## config.mk

```make
export PLATFORM = ihp-sg13g2
export DESIGN_NAME = stream_select_mux
export DESIGN_NICKNAME = d
export VERILOG_FILES = /design/src/rtl/stream_select_mux_pkg.sv /design/src/rtl/rr_arbiter.sv /design/src/rtl/stream_select_mux.sv
export SDC_FILE = /design/constraint.sdc
export NUM_CORES = 1
export LEC_CHECK = 0
export ABC_AREA = 1
export BUFFER_PORTS_ARGS = -buffer_cell sg13g2_buf_2
export CAP_MARGIN = 20
export CORE_MARGIN = 20
export CORE_UTILIZATION = 49
export DETAILED_ROUTE_END_ITERATION = 8
export GPL_TIMING_DRIVEN = 0
export PLACE_DENSITY_LB_ADDON = 0.15
export SYNTH_ARGS = -nofsm -noshare
export SYNTH_HDL_FRONTEND = slang
export SYNTH_SLANG_ARGS = --single-unit
```

## constraint.sdc

```tcl
create_clock -name clk -period 1.8 [get_ports clk]
set_input_delay 0.27 -clock clk [delete_from_list [all_inputs] [get_ports clk]]
set_output_delay 0.27 -clock clk [all_outputs]
set_load 0.05 [all_outputs]
```

## src/rtl/stream_select_mux_pkg.sv

```systemverilog
// Shared constants and helpers for the stream select multiplexer.
// Optional packet lock is enabled with STREAM_SELECT_MUX_PKT_LOCK_EN.
package stream_select_mux_pkg;

    localparam logic MODE_FIXED = 1'b0;
    localparam logic MODE_RR    = 1'b1;

    // Channel index reached by stepping 'off' places past 'base', wrapping at n.
    function automatic int wrap_idx(input int base, input int off, input int n);
        int s;
        s = base + off;
        return (s >= n) ? s - n : s;
    endfunction

endpackage

```

## src/rtl/rr_arbiter.sv

```systemverilog
// Round-robin arbiter: searches from the pointer upward with wrap and
// owns the pointer, which moves just past the granted channel on advance.
module rr_arbiter
    import stream_select_mux_pkg::*;
#(
    parameter  int CHANNELS = 4,
    localparam int SEL_W    = $clog2(CHANNELS)
) (
    input  logic                clk,
    input  logic                rst,
    input  logic [CHANNELS-1:0] req,
    input  logic                advance,
    output logic [SEL_W-1:0]    grant_idx,
    output logic                grant_valid
);

    logic [SEL_W-1:0] ptr_q, ptr_d;

    // Walk from the farthest offset down so the nearest requester wins.
    always_comb begin
        grant_idx   = '0;
        grant_valid = 1'b0;
        for (int i = CHANNELS - 1; i >= 0; i--) begin
            if (req[wrap_idx(int'(ptr_q), i, CHANNELS)]) begin
                grant_idx   = SEL_W'(wrap_idx(int'(ptr_q), i, CHANNELS));
                grant_valid = 1'b1;
            end
        end
    end

    always_comb begin
        ptr_d = ptr_q;
        if (advance && grant_valid)
            ptr_d = (int'(grant_idx) == CHANNELS - 1) ? '0 : grant_idx + SEL_W'(1);
    end

    always_ff @(posedge clk) begin
        if (rst) ptr_q <= '0;
        else     ptr_q <= ptr_d;
    end

endmodule

```

## src/rtl/stream_select_mux.sv

```systemverilog
// N-channel valid/ready stream mux with fixed-select or round-robin grant
// and one registered output stage. STREAM_SELECT_MUX_PKT_LOCK_EN adds packet lock.
module stream_select_mux
    import stream_select_mux_pkg::*;
#(
    parameter  int WIDTH    = 16,
    parameter  int CHANNELS = 4,
    localparam int SEL_W    = $clog2(CHANNELS)
) (
    input  logic                      clk,
    input  logic                      rst,
    input  logic                      mode,
    input  logic [SEL_W-1:0]          sel,
    input  logic [CHANNELS*WIDTH-1:0] in_data,
    input  logic [CHANNELS-1:0]       in_valid,
    output logic [CHANNELS-1:0]       in_ready,
    output logic [WIDTH-1:0]          out_data,
    output logic                      out_valid,
    input  logic                      out_ready,
    output logic [SEL_W-1:0]          out_chan
`ifdef STREAM_SELECT_MUX_PKT_LOCK_EN
    ,
    input  logic [CHANNELS-1:0]       in_last,
    output logic                      out_last
`endif
);

    logic [WIDTH-1:0]    out_data_q, out_data_d;
    logic                out_valid_q, out_valid_d;
    logic [SEL_W-1:0]    out_chan_q, out_chan_d;
    logic                load, accept, grant_valid, fixed_ok;
    logic                rr_valid, rr_advance;
    logic [SEL_W-1:0]    g, rr_idx;
    logic [CHANNELS-1:0] rr_req;

`ifdef STREAM_SELECT_MUX_PKT_LOCK_EN
    logic                lock_q, lock_d;
    logic [SEL_W-1:0]    lock_chan_q, lock_chan_d;
    logic                out_last_q, out_last_d;
`endif

    rr_arbiter #(.CHANNELS(CHANNELS)) u_arb (
        .clk         (clk),
        .rst         (rst),
        .req         (rr_req),
        .advance     (rr_advance),
        .grant_idx   (rr_idx),
        .grant_valid (rr_valid)
    );

    // Grant selection. Fixed mode looks only at in_valid[sel], so ready
    // never depends on the other channels.
    always_comb begin
        load     = !out_valid_q || out_ready;
        rr_req   = in_valid;
        fixed_ok = (int'(sel) < CHANNELS) && in_valid[sel];
        g           = sel;
        grant_valid = fixed_ok;
        if (mode == MODE_RR) begin
            g           = rr_idx;
            grant_valid = rr_valid;
        end
`ifdef STREAM_SELECT_MUX_PKT_LOCK_EN
        // Masking the arbiter to the locked channel keeps its grant index
        // equal to that channel, so the release advance lands just past it.
        if (lock_q) begin
            rr_req      = in_valid & (CHANNELS'(1) << lock_chan_q);
            g           = lock_chan_q;
            grant_valid = in_valid[lock_chan_q];
        end
`endif
        accept   = !rst && load && grant_valid;
        in_ready = '0;
        if (accept) in_ready[g] = 1'b1;
        rr_advance = accept && (mode == MODE_RR);
`ifdef STREAM_SELECT_MUX_PKT_LOCK_EN
        rr_advance = rr_advance && in_last[g];
`endif
    end

    always_comb begin
        out_valid_d = accept || (out_valid_q && !out_ready);
        out_data_d  = out_data_q;
        out_chan_d  = out_chan_q;
        if (accept) begin
            out_data_d = in_data[int'(g)*WIDTH +: WIDTH];
            out_chan_d = g;
        end
    end

`ifdef STREAM_SELECT_MUX_PKT_LOCK_EN
    always_comb begin
        lock_d      = lock_q;
        lock_chan_d = lock_chan_q;
        out_last_d  = out_last_q;
        if (accept) begin
            lock_d      = !in_last[g];
            lock_chan_d = g;
            out_last_d  = in_last[g];
        end
    end

    always_ff @(posedge clk) begin
        if (rst) begin
            lock_q      <= 1'b0;
            lock_chan_q <= '0;
            out_last_q  <= 1'b0;
        end else begin
            lock_q      <= lock_d;
            lock_chan_q <= lock_chan_d;
            out_last_q  <= out_last_d;
        end
    end

    assign out_last = out_last_q;
`endif

    always_ff @(posedge clk) begin
        if (rst) begin
            out_valid_q <= 1'b0;
            out_data_q  <= '0;
            out_chan_q  <= '0;
        end else begin
            out_valid_q <= out_valid_d;
            out_data_q  <= out_data_d;
            out_chan_q  <= out_chan_d;
        end
    end

    assign out_valid = out_valid_q;
    assign out_data  = out_data_q;
    assign out_chan  = out_chan_q;

endmodule

```

After elaboration in Yosys (flattened, before gate mapping)

Cells that the tools add are included.

Add/sub/neg operators: 8
Multipliers: 0
Div/mod/pow operators: 0
Magnitude comparators: 11
Eq/ne operators: 1
Shift operators: 1
Mux-type cells: 32
Bitwise logic cells: 0
Reduce and logical (&&, ||, !) cells: 11

Operators with widths:

| kind                    | count |
|---|---|
| $lt A32 B4 Y1 const B   | 4 |
| $mux W32                | 4 |
| $ge A32 B4 Y1 const B   | 3 |
| $sub A32 B4 Y32 const B | 3 |
| $shiftx A64 B7 Y16      | 1 |
| $mux W1                 | 15 |
| $mux W2                 | 6 |
| $bmux W1 S2             | 5 |
| $add A2 B2 Y3 const B   | 2 |
| $logic_and A1 B1 Y1     | 6 |
| $lt A2 B3 Y1 const B    | 2 |
| $mux W4                 | 1 |
| $sub A2 B3 Y4 const B   | 1 |
| $add A2 B1 Y3 const B   | 1 |
| $ge A2 B3 Y1 const B    | 1 |
| $logic_not A1 Y1        | 3 |
| $add A2 B1 Y2 const B   | 1 |
| $demux W1 S2            | 1 |
| $eq A2 B1 Y1 const B    | 1 |
| $ge A2 B1 Y1 const B    | 1 |
| $logic_or A1 B1 Y1      | 2 |

Bits in registers: 21
Bits in latches: 0
Bits in writable memories: 0
ROM bits: 0
Output and inout bits: 23
Word-level logic and storage cells: 68
Memories kept: 0

Longest topological paths before layout

Gate-level depths: netlist (run 1).

Word-level depth: 16
Gate-level depth with buffers: 17
Depth with buffers taken out: 15

Hierarchy

A second synthesis (run 1) with hierarchy kept.

Cell total of the unflattened synthesis: 329
Area total of the unflattened synthesis: 3761.3 um^2

By module, submodules not included:

| module            | instances | cells each | area an instance (um^2) | sequential area each (um^2) |
|---|---|---|---|---|
| stream_select_mux | 1         | 268        | 3089.9                  | 930.8 |
| rr_arbiter        | 1         | 61         | 671.3                   | 98.0 |

Worst setup path after synthesis (run 1)

OpenSTA, ideal clock, no wires.

Path type: input -> output
From: input port in_valid[2]
To: output port in_ready[3]
Arrival time: 1329 ps
Data required time: 1530 ps
Slack: 201 ps
Stages: 12
Buffers on the path: 2
Cells stage by stage: inv_1 > nand2_1 > nand2_2 > nor2_1 > nor2_2 > nand2_1 > nand3_1 > nand3_1 > buf_4 > nand2_2 > buf_4 > nor2_1

Longest elaborated chain between the ends: 13
Elaborated cells on any way between the ends: 31

RTL lines:

| what                                                               | line                    | source |
|---|---|---|
| start: declaration                                                 | stream_select_mux.sv:15 | `input logic [CHANNELS-1:0] in_valid,` |
| $bmux W1 S2                                                        | rr_arbiter.sv:24        | `if (req[wrap_idx(int'(ptr_q), i, CHANNELS)]) begin` |
| $mux W1 (not written as such) (2 in series)                        | rr_arbiter.sv:24        |  |
| $mux W2 (4 in series)                                              | rr_arbiter.sv:24        |  |
| $mux W2                                                            | stream_select_mux.sv:59 | `if (mode == MODE_RR) begin` |
| $lt A2 B3 Y1 (not written as such) or $ge A2 B1 Y1 (tied branches) | stream_select_mux.sv:74 | `if (accept) in_ready[g] = 1'b1;` |
| $logic_and A1 B1 Y1 (not written as such)                          | stream_select_mux.sv:74 |  |
| $mux W1 (not written as such)                                      | stream_select_mux.sv:74 |  |
| $demux W1 S2                                                       | stream_select_mux.sv:74 |  |
| $mux W4 *                                                          | stream_select_mux.sv:74 |  |
| end: declaration                                                   | stream_select_mux.sv:16 | `output logic [CHANNELS-1:0] in_ready,` |

Mark *: on every way between the ends. The rest lies on a longest branch, timed or not. The select of a mux whose other input is x is not followed.

Worst setup path in the final report (run 1)

From: register u_arb.ptr_q[0]
To: output port in_ready[1]

Longest elaborated chain between the ends: 16
Elaborated cells on any way between the ends: 44

RTL lines:

| what                                                               | line                        | source |
|---|---|---|
| start: declaration                                                 | rr_arbiter.sv:17            | `logic [SEL_W-1:0] ptr_q, ptr_d;` |
| start signal: assignment                                           | rr_arbiter.sv:39            | `else ptr_q <= ptr_d;` |
| $add A2 B2 Y3                                                      | stream_select_mux_pkg.sv:11 | `s = base + off;` |
| $sub A32 B4 Y32 or $ge A32 B4 Y1 (tied branches)                   | stream_select_mux_pkg.sv:12 | `return (s >= n) ? s - n : s;` |
| $mux W32                                                           | stream_select_mux_pkg.sv:12 |  |
| $bmux W1 S2                                                        | rr_arbiter.sv:24            |  |
| $mux W1 (not written as such) (2 in series)                        | rr_arbiter.sv:24            |  |
| $mux W2 (4 in series)                                              | rr_arbiter.sv:24            |  |
| $mux W2                                                            | stream_select_mux.sv:59     |  |
| $lt A2 B3 Y1 (not written as such) or $ge A2 B1 Y1 (tied branches) | stream_select_mux.sv:74     |  |
| $logic_and A1 B1 Y1 (not written as such)                          | stream_select_mux.sv:74     |  |
| $mux W1 (not written as such)                                      | stream_select_mux.sv:74     |  |
| $demux W1 S2                                                       | stream_select_mux.sv:74     |  |
| $mux W4 *                                                          | stream_select_mux.sv:74     |  |

Marks and branches as above.

==> qor.yml, run 1 <==
outcome:
  outcome: "finished with violations"
  violations: "setup timing"
drt:
  num_vias: 2428
  wire_per_inst_um: 24.6
  firstDrtPassIters: 4
  vias_per_cell: 5.52
  drtIter0Drc: 174
  postRouteWirelength_um: 10800
  ant_nets: 0
  drc: 0
floorplan:
  die-area_um2: 15000
  die_width_um: 123
  initial_core_util_pct: 51.2
  io_pins: 97
  die_h_um: 123
  num_tap_cells: 0
  num_rows: 21
  core_area_um2: 6520
yosys:
  synth_seq_area_share_pct: 30.8
  synth_area_um2: 3340
  synth.largest_area_cell: "dfrbpq_1"
  synth.ff_latch_count: 21
  syn_area_per_cell_um2: 11.9
  synth_warnings: 1
  ys_types: 27
  synth_top_cell_area_share_pct: 30.8
  synthCells: 280
  synth_area_leaders: "dfrbpq_1, nand3_1, nor2b_1"
timing:
  maxSlewHeadroom_pct: 91.9
  setup_viol: 1
  worst_pin_slew_ps: 204
  fmax_ghz: 0.556
  drv_fanout: 0
  skew_ps: 5.28
  drv_slew: 0
  timing.final.crit_share_pct: 100
  worst_slack_ps: -0.0594
  final_hold_viol_count: 0
  layout_min_cycle_time_ps: 1800
  rsz0062_at_grt: "yes"
clock_tree:
  cts.clk_slew.worst_paths_ps: 40
  h-tree-depth: 2
  cts-root-buf: "buf_4"
  postCtsHoldBufs: 0
  cts_sinks: 21
  clk_latency_ps: 190
  cts-root-to-sink-buffers: 2
  cts_buffers: 5
  cts_tree: "built"
critical_path:
  crit_type: "flip-flop to primary output"
  critPathSlowestCell: "dfrbpq_1"
  cp_common_cell: "nand2_2"
  worstPathMaxFanout: 8
  crit_required_ps: 1530
  arrival_ps: 1530
  path_cells: "buf_8 -> buf_16 -> inv_8 -> nand2_2 -> nand2_2 -> nand2b_1 -> nand2_2 -> nand2_2 -> nand2_1 -> nand2_2 -> nand3_1 -> nand3_1 -> buf_2 -> buf_8 -> nor2_2 -> buf_8"
  slowest_delay_ps: 190
  endpoint_kind: "primary output"
  startpoint_type: "flip-flop"
finish:
  syn_to_final_growth_pct: 50.5
  diodes: 0
  design_area_um2: 5020
  final_util_pct: 77.1
  drive_gt1_share_pct: 35.7
  n_fill_cell: 305
  nets: 513
  fin_cells: 440
power:
  p_leak_nw: 132
  ir_worst_vdd_mv: 4.77
  powerDensity_nw_per_um2: 312
placement:
  place_inst: 416
  gp_congestion: 0.565
  hpwl_um: 8530
  io_buffers: 96
  placed_area_um2: 4500
global_routing:
  overflow: 0
  grt_use_total_pct: 9.32
  grt_pass1_vias: 2342
  grt_max_degree: 9
  antenna_found_initial: 0
  grt_pass1_wl_um: 15800
run:
  maxCapViolCount: 0
hold_path:
  worst_hold_path_type: "input port to flip-flop"
-- routing by layer --
| metal | GRT usage [%] | routed length (um) | vias up |
|---|---|---|---|
| Metal3 | 12.8 | 4060 | 137 |
| Metal2 | 25.9 | 5930 | 1043 |
| Metal5 | 0 | 0 | - |
| Metal4 | 0.340 | 862 | 0 |
| Metal1 | - | - | 1248 |
-- critical path, delay by kind of cell (launching register included) --
| family | cells | cell delay (ps) |
|---|---|---|
| buffers and inverters | 6 | 480 |
| DFF | 1 | 190 |
| and+or+nand+nor | 10 | 670 |
-- cell families (layout without fill, tap and decap cells) --
family	Yosys count	after routing	synth area share, %
compound gates	26	26	7.29
other cells	1	21	0.218
simple gates	189	189	50.4
xor+xnor	3	3	1.31
flops	21	21	30.8
buf+inv	40	180	9.95
-- cell usage in the layout, fill, tap and decap left out, types with 2 or more instances in the layout --
master | netlist | routed
xor2_1 | 2 | 2
nand3_1 | 49 | 49
buf_2 | 4 | 101
nand2_2 | 9 | 20
nor2_1 | 35 | 30
o21ai_1 | 10 | 10
buf_16 | 0 | 3
a21oi_1 | 14 | 14
nand2_1 | 21 | 10
buf_1 | 12 | 34
dfrbpq_1 | 21 | 21
buf_8 | 2 | 9
nand4_1 | 23 | 23
nor2b_1 | 41 | 41
inv_1 | 17 | 19
nor2_2 | 2 | 7
buf_4 | 3 | 11
tiehi | 1 | 21
nand2b_1 | 4 | 4
-- state kept, by name (all words and copies together) (netlist names) --
name,cells
out_valid,1
out_chan,2
out_data,16
u_arb.ptr_q,2
-- Yosys cell counts, drive strengths merged --
master,n
nand3b,1
nand2b,4
buf,21
xor2,2
xnor2,1
inv,19
nor2b,42
dfrbpq,21
nand3,49
a22oi,1
o21ai,10
nand4,23
nand2,30
and2,2
nor3,1
nor2,37
tiehi,1
a21oi,15
-- power by group --
part | switching (mW) | internal (mW)
Clock | 0.109 | 0.107
Combinational | 0.362 | 0.284
Sequential | 0.0146 | 0.690
Total | 0.485 | 1.08
-- metrics by stage --
step | total power [mW] | TNS (ps) | hold WS, ps | setup slack [ps]
after global routing | 1.64 | -682 | 297 | -121
final | 1.57 | -0.0594 | 300 | -0.0594
after global placement | 1.22 | 0 | 292 | 81.5
after floorplan | 1.06 | 0 | 384 | 201
after CTS | 1.51 | -45.0 | 290 | -22.5
after detailed placement | 1.25 | -3820 | 302 | -302
-- final cells by class --
cell class	count	area (um^2)	area share, %
Buffer	20	223	4.45
Clock buffer	5	72.6	1.45
Clock inverter	3	16.3	0.325
Inverter	19	123	2.46
Multi-Input combinational cell	218	2030	40.4
Sequential cell	21	1030	20.5
Tie cell	21	152	3.04
Timing Repair Buffer	133	1380	27.4
-- worst paths after layout --
check / from / endpoint / slack [ps] / cells past startpoint
max reg2reg: u_arb.ptr_q[0] / out_data[9] / 70 / 19
max: u_arb.ptr_q[0] / in_ready[1] / -0.06 / 16
min: rst / out_data[4] / 300 / 3
min reg2reg: out_chan[1] / out_chan[1] / 310 / 2
-- timing repair --
item	4_1_cts	5_1_grt
resized for setup	36	26
pin swaps	4	8
setup endpoints to repair	22	20
setup buffers	6	12
Note: power is estimated with default switching activity, not from simulation.
==> run 2: changes to the inputs <==
--- a/config.mk
+++ b/config.mk
@@ -9,10 +9,11 @@
 export BUFFER_PORTS_ARGS = -buffer_cell sg13g2_buf_2
 export CAP_MARGIN = 20
 export CORE_MARGIN = 20
-export CORE_UTILIZATION = 49
+export CORE_UTILIZATION = 51
 export DETAILED_ROUTE_END_ITERATION = 8
 export GPL_TIMING_DRIVEN = 0
 export PLACE_DENSITY_LB_ADDON = 0.15
 export SYNTH_ARGS = -nofsm -noshare
 export SYNTH_HDL_FRONTEND = slang
+export SYNTH_HIERARCHICAL = 1
 export SYNTH_SLANG_ARGS = --single-unit
==> run 2 against run 1 <==
Against the previous run: the flow still finishes with violations (setup timing); clock power hardly changed; routed wire length is 5.7% lower; setup slack worse by 8.0 ps; non-clock buffer count is 1 lower; clock skew hardly changed; register-to-register slack hardly changed; sequential cell count stayed put; sequential power hardly changed; sequential share of layout area is 1.7 points lower; maximum frequency is 0.44% lower; largest cell class unchanged; largest power group is now combinational logic.
==> qor.yml, run 2 <==
placement:
  io_buffers: 96  # unchanged
  hpwl_um: 7410  # -13%
  gp_congestion: 0.575  # +1.8%
  placed_area_um2: 4840  # +7.7%
  post-place-ws_ps: -450  # -148 ps
  place_inst: 454  # +9.1%
floorplan:
  die_width_um: 126  # +2.7%
  num_rows: 22  # +4.8%
  num_tap_cells: 0  # unchanged
  io_pins: 97  # unchanged
  core_area_um2: 7110  # +9.1%
  die-area_um2: 15800  # +5.6%
  die_h_um: 126  # +2.7%
  initial_core_util_pct: 52.9  # +1.7 points
finish:
  final_util_pct: 77.2  # +0.14 points
  design_area_um2: 5480  # +9.3%
  largest_register_ffs: 16  # unchanged
  fin_cells: 498  # +13%
  final_common_cell: "buf_2"
  drive_gt1_share_pct: 41.0  # +5.3 points
  nets: 571  # +11%
  final_cell_mix: "buf_2, nand2_1, nor2_1"
  syn_to_final_growth_pct: 45.8
  diodes: 0  # unchanged
clock_tree:
  cts_buffers: 5  # unchanged
  cts_tree: "built"
  cts-root-buf: "buf_4"
  clk_latency_ps: 190  # about the same
  cts.clk_slew.worst_paths_ps: 40  # about the same
  h-tree-depth: 2  # unchanged
  postCtsHoldBufs: 0  # unchanged
  cts_sinks: 21  # unchanged
  cts-root-to-sink-buffers: 2  # unchanged
yosys:
  synth-simple-area-share_pct: 59.1  # +8.7 points
  syn_area_per_cell_um2: 11.4  # -4.1%
  synth_xor_area_share_pct: 0.772  # -0.53 points
  ys_types: 27  # unchanged
  synth_comb_area_leader: "simple AND/OR/NAND/NOR gates"
  synthCells: 329  # +18%
  synth_top_cell_area_share_pct: 27.4  # -3.5 points
  synthMuxAreaShare_pct: 0  # unchanged
  synth.ff_latch_count: 21  # unchanged
  post-synth-top-count-cell: "nand2_1"
  synth_commonest_cells: "nand2_1, nor2_1, nor2b_1, inv_1, nor2_2"
  ys.flop_type: "dfrbpq_1"
  synth_seq_area_share_pct: 27.4  # -3.5 points
  synth_compound_area_share_pct: 1.54  # -5.7 points
  synth_area_leaders: "dfrbpq_1, nand2_1, nor2b_1"
  synth_warnings: 4  # +3
  synth.largest_area_cell: "dfrbpq_1"
  synth_area_um2: 3760  # +13%
hold_path:
  holdPathStages: 2  # -1
  holdPathEnd: "out_chan[0]"
  worst_hold_path_type: "input port to flip-flop"
  hp-start: "rst"
critical_path:
  r2r_cells: 20  # +1
  crit_type: "flip-flop to primary output"
  crit_required_ps: 1530  # about the same
  startpoint_type: "flip-flop"
  cp-startpoint: "u_arb/ptr_q[0]"
  rr_endpoint: "out_data[5]"
  reg2reg_from: "u_arb/ptr_q[0]"
  worstPathMaxFanout: 8  # unchanged
  r2r_setup_slack_ps: 80  # about the same
  slowest_delay_ps: 210  # +20 ps
  arrival_ps: 1540  # about the same
  endpoint_kind: "primary output"
  path_cells: "buf_16 -> inv_8 -> nand2_2 -> nand2_2 -> and2_2 -> nand2_2 -> nor2_2 -> nor3_2 -> buf_2 -> nand2_2 -> buf_8 -> buf_16 -> buf_16 -> buf_16 -> nor2_2 -> buf_8"
  critPathSlowestCell: "dfrbpq_2"
global_routing:
  grt_use_total_pct: 8.65  # -0.66 points
  grt_pass1_vias: 2352  # +0.43%
  grt_max_degree: 9  # unchanged
  grt_pass1_wl_um: 15100  # -4.1%
  antenna_found_initial: 0  # unchanged
  overflow: 0  # unchanged
run:
  maxCapViolCount: 0  # unchanged
power:
  cellInternalPower_mw: 1.13  # +4.4%
  ir_worst_vdd_mv: 4.57  # -4.1%
  power_switching_mw: 0.513  # +5.7%
  power.total_mw: 1.64  # +4.8%
  clkPwrFrac_pct: 13.2  # -0.6 points
  powerDensity_nw_per_um2: 299  # -4.0%
  p_leak_nw: 147  # +12%
  pwr-share-seq_pct: 43.0  # -2.0 points
  switching_share_pct: 31.2  # +0.26 points
  pwr-share-comb_pct: 43.8  # +2.6 points
timing:
  holdWs_ps: 265  # -35.2 ps
  rsz0062_at_grt: "yes"
  skew_ps: 5.53  # +0.259 ps
  final_hold_viol_count: 0  # unchanged
  timing.final.crit_share_pct: 100  # +0.45 points
  fmax_ghz: 0.553  # -0.44%
  fin_setup_tns_ps: -11.6  # -11.5 ps
  worst_pin_slew_ps: 176  # -28.0 ps
  worst_slack_ps: -8.10  # -8.04 ps
  drv_fanout: 0  # unchanged
  maxSlewHeadroom_pct: 93.0  # +1.1 points
  layout_min_cycle_time_ps: 1810  # +8.04 ps
  setup_viol: 2  # +1
  drv_slew: 0  # unchanged
outcome:
  outcome: "finished with violations"
  violations: "setup timing"
drt:
  wire_per_inst_um: 20.5  # -17%
  drtIter0Drc: 128  # -26%
  drc: 0  # unchanged
  vias_per_cell: 4.77  # -14%
  firstDrtPassIters: 4  # unchanged
  num_vias: 2377  # -2.1%
  postRouteWirelength_um: 10200  # -5.7%
  ant_nets: 0  # unchanged
## run 2: area by class of cell
cell class | count | area (um^2)
Timing Repair Buffer | 146 | 1520
Clock buffer | 5 | 72.6
Fill cell | 329 | 1620
Sequential cell | 21 | 1030
Clock inverter | 3 | 16.3
Inverter | 34 | 207
Multi-Input combinational cell | 262 | 2360
Buffer | 6 | 129
Tie cell | 21 | 152
## run 2: repair_timing
| item | in CTS | in global routing |
|---|---|---|
| pin swaps | 13 | 9 |
| endpoints found under the setup margin | 20 | 21 |
| gates resized for setup | 40 | 23 |
| setup buffers | 27 | 18 |
| cloned | 0 | 0 |
## run 2: worst max-delay path: cells and delay by family (launching register included)
kind / cells / cell delay, ps
buf+inv: 8 / 630
simple gates: 8 / 520
flops: 1 / 210
## run 2: cells by family after synthesis
family,Yosys count
other,2
buffers and inverters,44
DFF,21
AOI/OAI and AO/OA,6
xor gates and xnor gates,2
and+or+nand+nor,254
## run 2: how the worst max path moves through the flow
stage | end | slack, ps | cells past startpoint
detailed placement | in_ready[0] | -450 | 16
global placement | in_ready[0] | 30 | 17
CTS | in_ready[2] | 30 | 15
floorplan | in_ready[0] | 100 | 13
finish | in_ready[3] | -8 | 16
global route | in_ready[1] | -110 | 16
## run 2: power by group through the flow
stage | combinational [mW] | clock (mW) | sequential, mW
2_1_floorplan | 0.363 | 0 | 0.781
3_3_place_gp | 0.582 | 0 | 0.711
3_5_place_dp | 0.604 | 0 | 0.713
4_1_cts | 0.662 | 0.222 | 0.706
5_1_grt | 0.781 | 0.239 | 0.709
6_report | 0.719 | 0.217 | 0.707
## run 2: metal layers
metal   up-vias  global-route usage (%)  routed length [um]  part of all wire, %
Metal3       65                    12.4                4020                   39
Metal5        -                       0                   0                    0
Metal1     1295                       -                   -                    -
Metal2     1017                    23.4                5800                   57
Metal4        0                   0.269                 411                  4.0
==> run 3: changes to the inputs <==
--- a/config.mk
+++ b/config.mk
@@ -5,13 +5,10 @@
 export SDC_FILE = /design/constraint.sdc
 export NUM_CORES = 1
 export LEC_CHECK = 0
-export ABC_AREA = 1
 export BUFFER_PORTS_ARGS = -buffer_cell sg13g2_buf_2
-export CAP_MARGIN = 20
 export CORE_MARGIN = 20
-export CORE_UTILIZATION = 51
+export CORE_UTILIZATION = 47
 export DETAILED_ROUTE_END_ITERATION = 8
-export GPL_TIMING_DRIVEN = 0
 export PLACE_DENSITY_LB_ADDON = 0.15
 export SYNTH_ARGS = -nofsm -noshare
 export SYNTH_HDL_FRONTEND = slang
==> run 3 against run 2 <==
Against the previous run: setup slack better by 170 ps; routed wire length down 37%; the flow now finishes without violations; hold slack better by 65 ps; die area down 14%; critical endpoint is now in_ready[0]; area after synthesis down 26%; core utilization down 7.7 points; clock skew down 2.1 ps; global-route usage down 2.2 points; synthesized cell count down 60%.
==> qor.yml, run 3 <==
drt:
  drt-metal2-wl_um: 3490  # -40%
  drc: 0  # unchanged
  drtIter0Drc: 73  # -43%
  postRouteWirelength_um: 6410  # -37%
  firstDrtPassIters: 4  # unchanged
  num_vias: 1273  # -46%
  ant_nets: 0  # unchanged
  wire_per_inst_um: 25.0  # +22%
  dr_wl_metal4_um: 93  # -77%
  wl_metal3_um: 2820  # -30%
  vias_per_cell: 4.97  # +4.2%
placement:
  gp_congestion: 0.587  # +2.1%
  hpwl_um: 5660  # -24%
  place_inst: 248  # -45%
  io_buffers: 96  # unchanged
  placed_area_um2: 3720  # -23%
finish:
  register_area_um2: 1030  # -0.35%
  final_util_pct: 69.4  # -7.7 points
  diodes: 0  # unchanged
  drive_gt1_share_pct: 43.8  # +2.8 points
  final_cell_mix: "buf_2, dfrbpq_1, tiehi"
  fin_cells: 256  # -49%
  nets: 329  # -42%
  multi_input_area_um2: 1500  # -37%
  final_common_cell: "buf_2"
  design_area_um2: 3810  # -31%
  n_fill_cell: 291  # -12%
  largest_register_ffs: 16  # unchanged
  syn_to_final_growth_pct: 36.9
critical_path:
  rr_endpoint: "out_data[1]"
  r2r_setup_slack_ps: 310  # +230 ps
  arrival_ps: 1370  # -170 ps
  crit_type: "flip-flop to primary output"
  critPathBufInv: 4  # -4
  reg2reg_from: "u_arb/ptr_q[0]"
  cpLargestDelayFamily: "buffers and inverters"
  path_cells: "inv_8 -> a221oi_1 -> o21ai_1 -> inv_1 -> a21o_1 -> buf_2 -> nor3_1 -> buf_2"
  slowest_delay_ps: 240  # +30 ps
  crit_required_ps: 1530  # about the same
  r2r_cells: 9  # -55%
  worstPathMaxFanout: 6  # -2
  critPathSlowestCell: "dfrbpq_1"
  cp_common_cell: "buf_2"
  endpoint_kind: "primary output"
  startpoint_type: "flip-flop"
global_routing:
  grt_pass1_wl_um: 9390  # -38%
  globalRoutemetal4Util_pct: 0.138  # -0.13 points
  antenna_found_initial: 0  # unchanged
  metal3_usage_pct: 10.6  # -1.9 points
  grt_pass1_vias: 1349  # -43%
  grt_use_total_pct: 6.42  # -2.2 points
  busiest_layer: "Metal2"
  overflow: 0  # unchanged
  use_metal2_pct: 15.6  # -7.8 points
  grt_max_degree: 9  # unchanged
yosys:
  syn_area_per_cell_um2: 21.4  # +87%
  synth_warnings: 4  # unchanged
  synth_top_cell_area_share_pct: 37.0  # +9.7 points
  synth_commonest_cells: "dfrbpq_1, nor2b_1, mux2_1, mux4_1, a21oi_1"
  ys.flop_type: "dfrbpq_1"
  synth_comb_area_leader: "multiplexers"
  synth_compound_area_share_pct: 6.27  # +4.7 points
  synthMuxAreaShare_pct: 34.5  # +34 points
  synth.largest_area_cell: "dfrbpq_1"
  synth_seq_area_share_pct: 37.0  # +9.7 points
  ys_types: 29  # +7.4%
  synth_area_um2: 2780  # -26%
  synth.ff_latch_count: 21  # unchanged
  synth_area_leaders: "dfrbpq_1, mux4_1, mux2_1"
  synth_xor_area_share_pct: 0.522  # -0.25 points
  synthCells: 130  # -60%
  post-synth-top-count-cell: "dfrbpq_1"
  synth-simple-area-share_pct: 12.5  # -47 points
clock_tree:
  postCtsHoldBufs: 0  # unchanged
  cts_buffers: 5  # unchanged
  h-tree-depth: 2  # unchanged
  cts_sinks: 21  # unchanged
  cts_tree: "built"
  cts.clk_slew.worst_paths_ps: 40  # about the same
  cts_resized: 0  # -100%
  cts-root-to-sink-buffers: 2  # unchanged
  clk_latency_ps: 190  # about the same
  postCtsSetupBuffers: 0  # -100%
  cts-root-buf: "buf_4"
timing:
  drv_slew: 0  # unchanged
  holdWs_ps: 330  # +65.2 ps
  final_hold_viol_count: 0  # unchanged
  maxSlewHeadroom_pct: 91.3  # -1.7 points
  timing.final.crit_share_pct: 91.1  # -9.3 points
  worst_pin_slew_ps: 219  # +43.3 ps
  fmax_ghz: 0.610  # +10%
  drv_fanout: 0  # unchanged
  rsz0062_at_grt: "no"
  setup_viol: 0  # -2
  skew_ps: 3.48  # -2.05 ps
  layout_min_cycle_time_ps: 1640  # -168 ps
  fin_setup_tns_ps: 0  # +11.6 ps
floorplan:
  die_h_um: 117  # -7.1%
  core_area_um2: 5480  # -23%
  die_width_um: 117  # -7.1%
  num_rows: 19  # -14%
  initial_core_util_pct: 50.7  # -2.2 points
  io_pins: 97  # unchanged
  die-area_um2: 13700  # -14%
  num_tap_cells: 0  # unchanged
power:
  power_switching_mw: 0.324  # -37%
  clkPwrFrac_pct: 15.6  # +2.4 points
  cellInternalPower_mw: 1.02  # -9.3%
  p_leak_nw: 126  # -15%
  switching_share_pct: 24.1  # -7.2 points
  powerDensity_nw_per_um2: 354  # +18%
  pwr-share-seq_pct: 53.2  # +10 points
  pwr-share-comb_pct: 31.1  # -13 points
  ir_worst_vdd_mv: 4.24  # -7.3%
run:
  maxCapViolCount: 0  # unchanged
hold_path:
  worst_hold_path_type: "input port to flip-flop"
  holdPathEnd: "out_data[7]"
  holdPathStages: 3  # +1
  hp-start: "rst"
outcome:
  outcome: "finished clean"
[run 3: worst max-delay path by stage]
stage	from	end	slack, ps	cells past startpoint
after floorplan	in_valid[0]	in_ready[2]	-50	8
after global placement	in_valid[3]	out_data[15]	210	10
after detailed placement	in_valid[3]	out_data[1]	210	10
after CTS	u_arb/ptr_q[0]	in_ready[0]	160	8
after global routing	u_arb/ptr_q[0]	in_ready[2]	60	8
final	u_arb/ptr_q[0]	in_ready[0]	160	8
[run 3: tightest hold or removal path, stage by stage]
cell     delay, ps
buf_2           80
nor2b_1         40
mux2_1         100
[run 3: stage by stage]
stage                     setup slack [ps]  power [mW]
after floorplan                      -46.1        1.03
after global placement                 212        1.14
after detailed placement               206        1.15
after CTS                              156        1.36
after global routing                  57.5        1.40
final                                  159        1.35
[run 3: per-layer routing]
metal / up-vias / share of wire, %
Metal5: - / 0.031
Metal2: 516 / 54
Metal1: 740 / -
Metal3: 15 / 44
Metal4: 2 / 1.5
[run 3: layout make-up]
class | count | area share (%)
flip-flops and latches | 21 | 27.0
clock buffers | 5 | 1.91
repair buffers | 108 | 25.7
clock inverters | 3 | 0.429
multi-input cells | 90 | 39.3
tie cells | 21 | 4.00
inverters | 8 | 1.67
[run 3: power groups by stage]
stage               registers [mW]  logic [mW]  clock network (mW)
finish                       0.718       0.419               0.211
global route                 0.722       0.444               0.238
CTS                          0.719       0.423               0.220
detailed placement           0.726       0.422                   0
global placement             0.726       0.419                   0
floorplan                    0.809       0.226                   0
[run 3: cell families after synthesis]
| logic type | count (synthesis) |
|---|---|
| buf+inv | 17 |
| xor+xnor | 1 |
| compound gates | 17 |
| flops | 21 |
| mux | 35 |
| simple gates | 37 |
| other cells | 2 |
